## src/rtl/instr_issue_queue.sv

```systemverilog
// instr_issue_queue: FIFO of instruction words issued one at a time to the control FSM with a run pulse and done handshake
module instr_issue_queue #(
  parameter int DATA_W = 8,
  parameter int FUNC_W = 2,
  parameter int DEPTH  = 4
) (
  input  logic                      clk,
  input  logic                      reset,
  input  logic                      instr_valid,
  input  logic [FUNC_W+3+DATA_W-1:0] instr_data,
  output logic                      instr_ready,
  output logic [FUNC_W-1:0]         func,
  output logic [2:0]                input1,
  output logic [DATA_W-1:0]         input2,
  output logic                      run,
  input  logic                      done,
  output logic                      busy,
  output logic [$clog2(DEPTH):0]    level,
  output logic [7:0]                issued_cnt
);
  localparam int IW = FUNC_W + 3 + DATA_W;
  localparam int AW = $clog2(DEPTH);
  localparam int LW = AW + 1;
  typedef enum logic [1:0] {IDLE, ISSUE, WAIT} state_t;
  state_t state;
  logic [IW-1:0] mem [DEPTH];
  logic [AW-1:0] head, tail;
  logic [IW-1:0] head_word;
  logic push, pop;
  assign instr_ready = !reset && (level != LW'(DEPTH));
  assign push = instr_valid && instr_ready;
  assign pop = (state == WAIT) && done;
  assign busy = (state != IDLE);
  assign head_word = mem[head];
  always_ff @(posedge clk)
    if (push) mem[tail] <= instr_data;
  always_ff @(posedge clk or posedge reset) begin
    if (reset) begin
      head <= '0;
      tail <= '0;
      level <= '0;
      state <= IDLE;
      run <= 1'b0;
      func <= '0;
      input1 <= '0;
      input2 <= '0;
      issued_cnt <= '0;
    end else begin
      if (push) tail <= tail + AW'(1);
      if (pop) head <= head + AW'(1);
      level <= level + LW'(push) - LW'(pop);
      run <= 1'b0;
      case (state)
        IDLE: if (level != '0) begin
          state <= ISSUE;
          run <= 1'b1;
          func <= head_word[IW-1 -: FUNC_W];
          input1 <= head_word[DATA_W+2 -: 3];
          input2 <= head_word[DATA_W-1:0];
        end
        ISSUE: state <= WAIT;
        WAIT: if (done) begin
          state <= IDLE;
          issued_cnt <= issued_cnt + 8'd1;
        end
        default: state <= IDLE;
      endcase
    end
  end
endmodule

```

## config.mk

```make
export PLATFORM = asap7
export DESIGN_NAME = instr_issue_queue
export DESIGN_NICKNAME = d
export VERILOG_FILES = /design/src/rtl/instr_issue_queue.sv
export SDC_FILE = /design/constraint.sdc
export NUM_CORES = 1
export LEC_CHECK = 0
export BUFFER_PORTS_ARGS = -buffer_cell BUFx2_ASAP7_75t_R
export CAP_MARGIN = 5
export CORE_AREA = 1 1 12.2 12.4
export CORNER = TC
export CTS_CLUSTER_DIAMETER = 25
export DETAILED_ROUTE_END_ITERATION = 8
export DIE_AREA = 0 0 13.2 13.4
export SYNTH_ARGS = -nofsm -noshare
export SYNTH_HDL_FRONTEND = slang
export SYNTH_SLANG_ARGS = --single-unit
```

## constraint.sdc

```tcl
# times in ps, capacitances in fF
create_clock -name clk -period 775 [get_ports clk]
set_input_delay 77.5 -clock clk [delete_from_list [all_inputs] [get_ports clk]]
set_output_delay 77.5 -clock clk [all_outputs]
set_load 1 [all_outputs]
```

Yosys cells after proc, flatten, opt, wreduce, memory -nomap -nowiden:

Memory sizes are Yosys's and may differ from the RTL's. A register that Yosys moved wholly into a read port is not among the register bits.
Cells that the tools add are included.
Widths: inputs -> output; s select.

* equal/unequal tests: 5
* reduce and logical (&&, ||, !) cells: 10
* muxes and demuxes: 7
* add/sub/neg operators: 5

Operators by type and width (number)
* $add 8x1->8 const B: 1
* $pmux 2 s3: 1
* $reduce_and 2->1: 3
* $add 2x1->2 const B: 2
* $mux 1: 4
* $mux 2: 2
* $ne 2x2->1 const B: 2
* $add 3x1->3: 1
* $logic_and 1x1->1: 3
* $ne 3x3->1 const B: 1
* $reduce_bool 3->1: 1
* $sub 3x1->3: 1
* $eq 2x1->1 const B: 1
* $eq 2x2->1 const B: 1
* $logic_not 2->1: 1
* $reduce_bool 2->1: 1
* $logic_not 1->1: 1

* input port bits: 17
* memories: 1
* output and inout bits: 27
* memory bits (writable): 52
* register bits after elaboration: 18

Memories
* mem: depth 4, width 13, rd ports 1, clocked after memory_dff 1, wr ports 1, RTL line 26 `logic [IW-1:0] mem [DEPTH];`

Depth between registers and ports, before layout:

Gate-level depths: netlist of the first run.

* depth in word-level cells: 5
* depth in mapped cells: 8
* depth with buffers taken out: 5

Worst setup path after synthesis of the first run:

OpenSTA, ideal clock, no wires.

* path type: in2reg
* from: in reset
* to: mem mem[0][1] (netlist name)
* data required time: 757.6 ps
* data arrival time: 301.8 ps
* library setup time: 17.4 ps
* stages: 8
* path slack: 455.8 ps
* buffers on the path: 3
* path through: INVx2 -> OA211x2 -> BUFx6f -> AND3x1 -> BUFx6f -> BUFx12f -> NAND2x1 -> OA21x2

* cells in the longest elaborated chain, start to end: 5

Ends and longest elaborated chain
* from (decl): RTL line 8 `input logic reset,`
* $logic_not 1->1 (no source line)
* $logic_and 1x1->1: RTL line 30 `assign instr_ready = !reset && (level != LW'(DEPTH));`
* $logic_and 1x1->1: RTL line 31 `assign push = instr_valid && instr_ready;`
* $mux 1: RTL line 36 `if (push) mem[tail] <= instr_data;`
* $mux 1 (not written as such): RTL line 36
* to (decl): RTL line 26

Every way passes these cells.

Worst setup path in the final report of the first run:

* from: reg level[0]
* to: mem mem[2][10] (netlist name)

* cells in the longest elaborated chain, start to end: 5

Ends and longest elaborated chain
* from (decl): RTL line 18 `output logic [$clog2(DEPTH):0] level,`
* from (signal assigned): RTL line 51 `level <= level + LW'(push) - LW'(pop);`
* $ne 3x3->1: RTL line 30
* $logic_and 1x1->1: RTL line 30
* $logic_and 1x1->1: RTL line 31
* $mux 1: RTL line 36
* $mux 1 (not written as such): RTL line 36

Every way passes these cells.

==> results of run 1 <==
[through the flow]
| stage | utilization, % | setup WS (ps) | instances |
|---|---|---|---|
| 2_1_floorplan | - | 456 | 425 |
| 3_3_place_gp | 48.4 | 352 | 530 |
| 3_5_place_dp | 48.4 | 348 | 530 |
| 4_1_cts | 49.9 | 417 | 546 |
| 5_1_grt | 49.9 | 395 | 546 |
| 6_report | 49.9 | 411 | 546 |
[layout make-up]
type	instances	area [sq um]
inverters	63	2.80
clock inverters	4	0.262
multi-input cells	227	22.9
repair buffers	44	3.22
clock buffers	12	1.59
fillers	700	61.7
flip-flops and latches	83	26.9
tie cells	31	1.36
well taps	82	2.39
[worst min path at each step]
| stage | start | endpoint | slack [ps] | cells past startpoint |
|---|---|---|---|---|
| floorplan | input1[0] | input1[0] | 56 | 1 |
| global placement | input1[2] | input1[2] | 58 | 1 |
| detailed placement | input2[4] | input2[4] | 59 | 1 |
| CTS | instr_data[1] | mem[2][1] | 34 | 2 |
| global route | instr_data[1] | mem[2][1] | 32 | 2 |
| finish | instr_data[1] | mem[2][1] | 36 | 2 |
[report_power, final]
| group | internal (mW) | leakage [nW] | switching, mW |
|---|---|---|---|
| registers | 0.237 | 17.6 | 0.0543 |
| clock network | 0.0402 | 2.32 | 0.0432 |
| logic | 0.156 | 23.2 | 0.121 |
[layer usage]
| metal | part of all wire [%] | up-vias |
|---|---|---|
| M2 | 46 | 1789 |
| M6 | 0 | 0 |
| M3 | 45 | 123 |
| M5 | 3.2 | 0 |
| M4 | 5.6 | 29 |
| M1 | - | 1357 |
| M7 | 0 | - |
[state kept, by name, indices dropped and copies added (netlist names)]
signal	cells
func	2
head	2
input1	3
input2	8
issued_cnt	8
level	3
mem	52
run	1
state	2
tail	2
[cells in the final DEF, fill, tap and decap left out, drive strengths merged]
master,instances
AOI21,13
INV,67
OR3,5
NOR2,26
DFFHQN,52
OA211,27
TIEHI,31
OR4,4
OAI21,1
NAND2,41
BUF,56
OA21,28
NAND3,2
DFFASRHQN,31
AND3,4
AND2,19
OR5,1
AO21,43
XNOR2,13
[kinds of logic (layout without fill, tap and decap cells)]
family	Yosys count	after routing	share of synthesized area [%]
flops	83	83	49.0
compound gates	112	112	20.8
buf+inv	84	123	9.16
simple gates	102	102	17.2
xor+xnor	13	13	3.82
other cells	1	31	0.0797
==> summary.txt, run 1 <==
Status
  – Status: completed

Clock tree
  – CTS H-tree lvls: 3
  – Post-CTS Resized: 0
  – CTS tree: done
  – Worst skew pair latency: 64 ps
  – CTS sink cnt: 83
  – CTS max path bufs: 2
  – Root buffer cell: BUFx4
  – Reg clk slew, reported paths: 26 ps
  – Post-CTS Setup Inserts: 0
  – CTS buffer count: 9
  – # hold bufs at CTS: 0

Worst setup path
  – Crit-path leading delay family: simple AND/OR/NAND/NOR gates
  – Slowest cell on crit path: AND3x1
  – Crit Path Max Fanout: 26
  – Critical path launch point type: flop
  – Crit path capture: mem[2][10]
  – Endpoint class of the critical path: flop
  – Crit path cell chain: NAND2x1 > OA211x2 > AND3x1 > NOR2x1 > AO21x1
  – Required @ worst endpoint: 834 ps
  – Setup slack, reg-to-reg: 411 ps
  – Worst R2R Start: level[0]
  – Levels on crit path: 5
  – CP arrival: 423 ps
  – Reg2reg end: mem[2][10]
  – CP max stage delay: 129 ps
  – Worst path bufs/invs: 0
  – CP Class: reg -> reg
  – FF-to-FF path depth: 5
  – Worst setup path start: level[0]

STA
  – Relative slew slack: 24.8%
  – Final setup TNS: 0 ps
  – Hold Fails Final Rpt: 0
  – Final setup fails: 0
  – Final min period: 364 ps
  – RSZ-0062 raised after global routing: false
  – Fin. max-slew vios: 0
  – Least-Margin Pin Slew: 241 ps
  – Hold Slack: 35.7 ps
  – Clk_skew: 4.46 ps
  – Fmax: 2750 MHz
  – Final period util: 47.0%

Finish
  – Antenna Cells: 0
  – Area Growth Syn to Fin: 11.9%
  – Share of cells above drive strength 1: 32.3%
  – Final Instance Area: 61.5 sq um
  – Nets: 476

Synth
  – Ys flop type: DFFHQNx1
  – Yosys cell types: 24
  – Flops & latches, synth: 83
  – Syn Inst Count: 395
  – Dominant cells by area after synthesis: DFFHQNx1, DFFASRHQNx1, AO21x1, NAND2x1, OA211x2
  – Seq/Total Area, Yosys: 49.0%
  – Top cell type's share of synthesized area: 27.6%
  – Syn Area/Cell: 0.139 sq um
  – Yosys warns: 1
  – Count leader, synth: INVx1
  – Synth cell count leaders: INVx1, DFFHQNx1, AO21x1, NAND2x1, DFFASRHQNx1
  – Cell taking the most area after synthesis: DFFHQNx1
  – Post-Syn Area: 54.9 sq um
  – FFs w/ async S/R, synth: 37.3%

Routing
  – Post-route ant nets: 0
  – M2 wire length: 403 um
  – M3 routed WL: 390 um
  – Wirelength per Cell: 1.60 um
  – DRC Markers: 0
  – Via count: 3298
  – DRT Wirelength: 871 um
  – Via density: 6.04
  – M4 routed WL: 49 um
  – Drt first pass iters: 3
  – DR iter-0 viols: 52

GRT
  – M2 usage: 15.3%
  – Global routing usage on M4: 1.85%
  – Vias in the first global route: 2984
  – Gr usage total: 6.33%
  – M3 Resource Use GR: 11.7%
  – First-pass GRT wire length: 1430 um
  – Largest net degree at the start of global routing: 42
  – Remaining global-route overflow: 0
  – GR peak layer: M2

Die
  – Num rows: 41
  – Die height: 13.4 um
  – Core Footprint: 123 sq um
  – Die width: 13.2 um
  – Initial Utilization: 44.6%
  – Area of the die: 177 sq um
  – # IOs: 44

Worst hold path
  – Min-delay worst type: in -> reg

Placement
  – RD Place Congestion: 0.498
  – Placed Area: 59.6 sq um
  – Port-buffer cells: 43
  – DP Wirelength: 588 um

Power
  – Final total power: 0.652 mW
  – PwrDens: 10600 nW/um^2
  – Static leakage: 43.1 nW
  – Worst vdd ir: 0.00420 V

Job
  – Max-cap violation count: 0
(Power assumes the default switching activity.)
==> run 2, diff against run 1 <==
Settings changed: ABC_AREA set to 1, CORE_AREA 1 1 12.2 12.4 to 1 1 12.3 12.5, DIE_AREA 0 0 13.2 13.4 to 0 0 13.3 13.5.
Clock period 775 ps to 360 ps, I/O delays scaled along.
==> summary.txt, run 2 <==
GRT
  – Vias in the first global route: 3145 (+5.4%)
  – Gr usage total: 6.44% (+0.11 points)
  – First-pass GRT wire length: 1470 um (+2.9%)
  – Largest net degree at the start of global routing: 32 (-24%)
  – Remaining global-route overflow: 0 (unchanged)

Finish
  – Nets: 488 (+2.5%)
  – Top Registers: mem (52), input2 (8), issued_cnt (8)
  – Area Growth Syn to Fin: 13.3%
  – Share of cells above drive strength 1: 29.5% (-2.9 points)
  – Most frequent cells in the layout: AO21x1, NOR2x1, BUFx2
  – Max reg flops: 52 (unchanged)
  – Commonest non-fill, non-tap cell in the layout: AO21x1
  – Antenna Cells: 0 (unchanged)
  – Final Core Density: 49.4% (-0.53 points)
  – Most flop-heavy register: mem

Clock tree
  – CTS buffer count: 9 (unchanged)
  – Reg clk slew, reported paths: 25 ps (about the same)
  – Root buffer cell: BUFx4
  – CTS tree: done
  – CTS sink cnt: 83 (unchanged)
  – Post-CTS Setup Inserts: 0 (unchanged)
  – CTS H-tree lvls: 3 (unchanged)
  – CTS max path bufs: 2 (unchanged)
  – Post-CTS Resized: 0 (unchanged)
  – Worst skew pair latency: 63 ps (about the same)

STA
  – RSZ-0062 raised after global routing: false
  – Hold Slack: 9.07 ps (-26.7 ps)
  – Fmax: 3230 MHz (+18%)
  – Relative slew slack: 41.0% (+16 points)
  – Final period util: 85.9% (+39 points)
  – Final min period: 309 ps (-55.0 ps)
  – Clk_skew: 4.25 ps (-0.215 ps)
  – Fin. max-slew vios: 0 (unchanged)
  – Least-Margin Pin Slew: 189 ps (-51.8 ps)
  – Final setup TNS: 0 ps (unchanged)
  – Hold Fails Final Rpt: 0 (unchanged)
  – Final setup fails: 0 (unchanged)

Routing
  – Via density: 5.99 (-0.84%)
  – Drt first pass iters: 2 (-1)
  – Wirelength per Cell: 1.59 um (-0.31%)
  – DR iter-0 viols: 60 (+15%)
  – DRC Markers: 0 (unchanged)
  – Via count: 3348 (+1.5%)
  – Post-route ant nets: 0 (unchanged)
  – DRT Wirelength: 889 um (+2.1%)

Synth
  – Count leader, synth: AO21x1
  – FFs w/ async S/R, synth: 37.3% (unchanged)
  – Flops & latches, synth: 83 (unchanged)
  – Yosys warns: 1 (unchanged)
  – Post-Syn Area: 55.5 sq um (+1.1%)
  – Top cell type's share of synthesized area: 27.3% (-0.30 points)
  – Ys flop type: DFFHQNx1
  – Seq/Total Area, Yosys: 48.5% (-0.53 points)
  – Syn Inst Count: 388 (-1.8%)
  – Cell taking the most area after synthesis: DFFHQNx1
  – Yosys cell types: 23 (-4.2%)
  – Dominant cells by area after synthesis: DFFHQNx1, DFFASRHQNx1, AO21x1, NOR2x1, AOI21x1
  – Syn Area/Cell: 0.143 sq um (+2.9%)
  – Synth cell count leaders: AO21x1, NOR2x1, DFFHQNx1, INVx1, DFFASRHQNx1

Worst setup path
  – Critical path launch point type: flop
  – Worst path bufs/invs: 0 (unchanged)
  – Slowest cell on crit path: DFFASRHQNx1
  – CP max stage delay: 83 ps (-46 ps)
  – Levels on crit path: 7 (+2)
  – Crit-path leading delay family: simple AND/OR/NAND/NOR gates
  – Required @ worst endpoint: 419 ps (-415 ps)
  – CP Class: reg -> reg
  – Reg2reg end: mem[3][8]
  – Crit Path Max Fanout: 26 (unchanged)
  – FF-to-FF path depth: 7 (+2)
  – Endpoint class of the critical path: flop
  – CP arrival: 369 ps (-55 ps)
  – Setup slack, reg-to-reg: 51 ps (-360 ps)
  – Worst R2R Start: level[0]
  – Crit path cell chain: NAND2x2 > OAI21x1 > NOR2x2 > NAND2x2 > NOR2x2 > NOR2x1 > AO21x2

Worst hold path
  – Min-delay worst type: in -> async

Die
  – Core Footprint: 127 sq um (+3.4%)
  – Area of the die: 180 sq um (+1.5%)
  – Initial Utilization: 43.6% (-1.0 points)
  – Num rows: 42 (+2.4%)
  – Die width: 13.3 um (+0.76%)
  – Die height: 13.5 um (+0.75%)
  – # IOs: 44 (unchanged)

Power
  – Worst vdd ir: 0.0101 V (+140%)
  – Static leakage: 43.6 nW (+1.2%)
  – PwrDens: 22800 nW/um^2 (+110%)

Placement
  – DP Wirelength: 601 um (+2.3%)
  – RD Place Congestion: 0.490 (-1.6%)
  – Port-buffer cells: 43 (unchanged)

Job
  – Max-cap violation count: 0 (unchanged)

Status
  – Status: completed
## run 2: changes by cell type after synthesis, sizes merged, moves of 2 or more
cell   delta
AOI21     +5
OR3       -5
XNOR2    -13
NOR3      +2
OA211    -27
AND2      -5
OA21     -14
OR4       -4
OAI21     +3
INV      -27
NAND2    -33
XOR2     +13
NOR2     +49
AO21     +49
## run 2: worst max-delay path by stage
stage / end / startpoint / slack (ps)
floorplan: mem[0][0] / reset / 76
global placement: mem[3][10] / level[2] / 64
detailed placement: mem[3][10] / level[0] / 56
CTS: mem[3][11] / level[0] / 53
global route: mem[3][11] / level[0] / 37
finish: mem[3][8] / level[0] / 51
## run 2: worst min-delay path, cell delays in order
cell	delay, ps
BUFx2	16
INVx2	9
BUFx3	47
## run 2: timing repair
action                                  CTS  global route
endpoints found under the setup margin    0             0
hold endpoints to repair                 53             0
hold buffers                             14             0
## run 2: metrics by stage
stage	worst slack (ps)	cell area, sq um	total power [mW]	std cells
3_5_place_dp	55.6	60.3	1.29	530
4_1_cts	52.5	62.9	1.44	559
3_3_place_gp	64.0	60.3	1.28	530
6_report	50.7	62.9	1.43	559
2_1_floorplan	75.7	56.8	1.20	418
5_1_grt	36.5	62.9	1.49	559
## run 2: layout make-up
cell class | instances | area (sq um)
fillers | 651 | 64.5
flip-flops and latches | 83 | 26.9
inverters | 36 | 1.59
tie cells | 31 | 1.36
clock buffers | 13 | 1.43
repair buffers | 64 | 4.83
clock inverters | 2 | 0.146
multi-input cells | 246 | 24.2
well taps | 84 | 2.45
## run 2: power breakdown
| part | internal (mW) | total, mW | switching (mW) | leakage, nW |
|---|---|---|---|---|
| Clock | 0.0717 | 0.161 | 0.0894 | 1.88 |
| Combinational | 0.351 | 0.668 | 0.317 | 24.2 |
| Sequential | 0.511 | 0.604 | 0.0934 | 17.6 |
| Total | 0.934 | 1.43 | 0.500 | 43.6 |
## run 2: routing by layer
| metal | wire, um | track usage, % | part of all wire, % |
|---|---|---|---|
| M2 | 397 | 14.9 | 45 |
| M4 | 53 | 1.88 | 6.0 |
| M7 | 0 | 0 | 0 |
| M6 | 0 | 0 | 0 |
| M5 | 27 | 2.65 | 3.0 |
| M3 | 411 | 12.3 | 46 |
## run 2: logic make-up (layout without fill, tap and decap cells)
logic type	Yosys count	count (layout)	synth area share, %
other	1	31	0.0788
AOI/OAI and AO/OA	128	128	22.1
DFF	83	83	48.5
and+or+nand+nor	105	105	17.7
buffers and inverters	58	115	7.88
xor gates and xnor gates	13	13	3.76
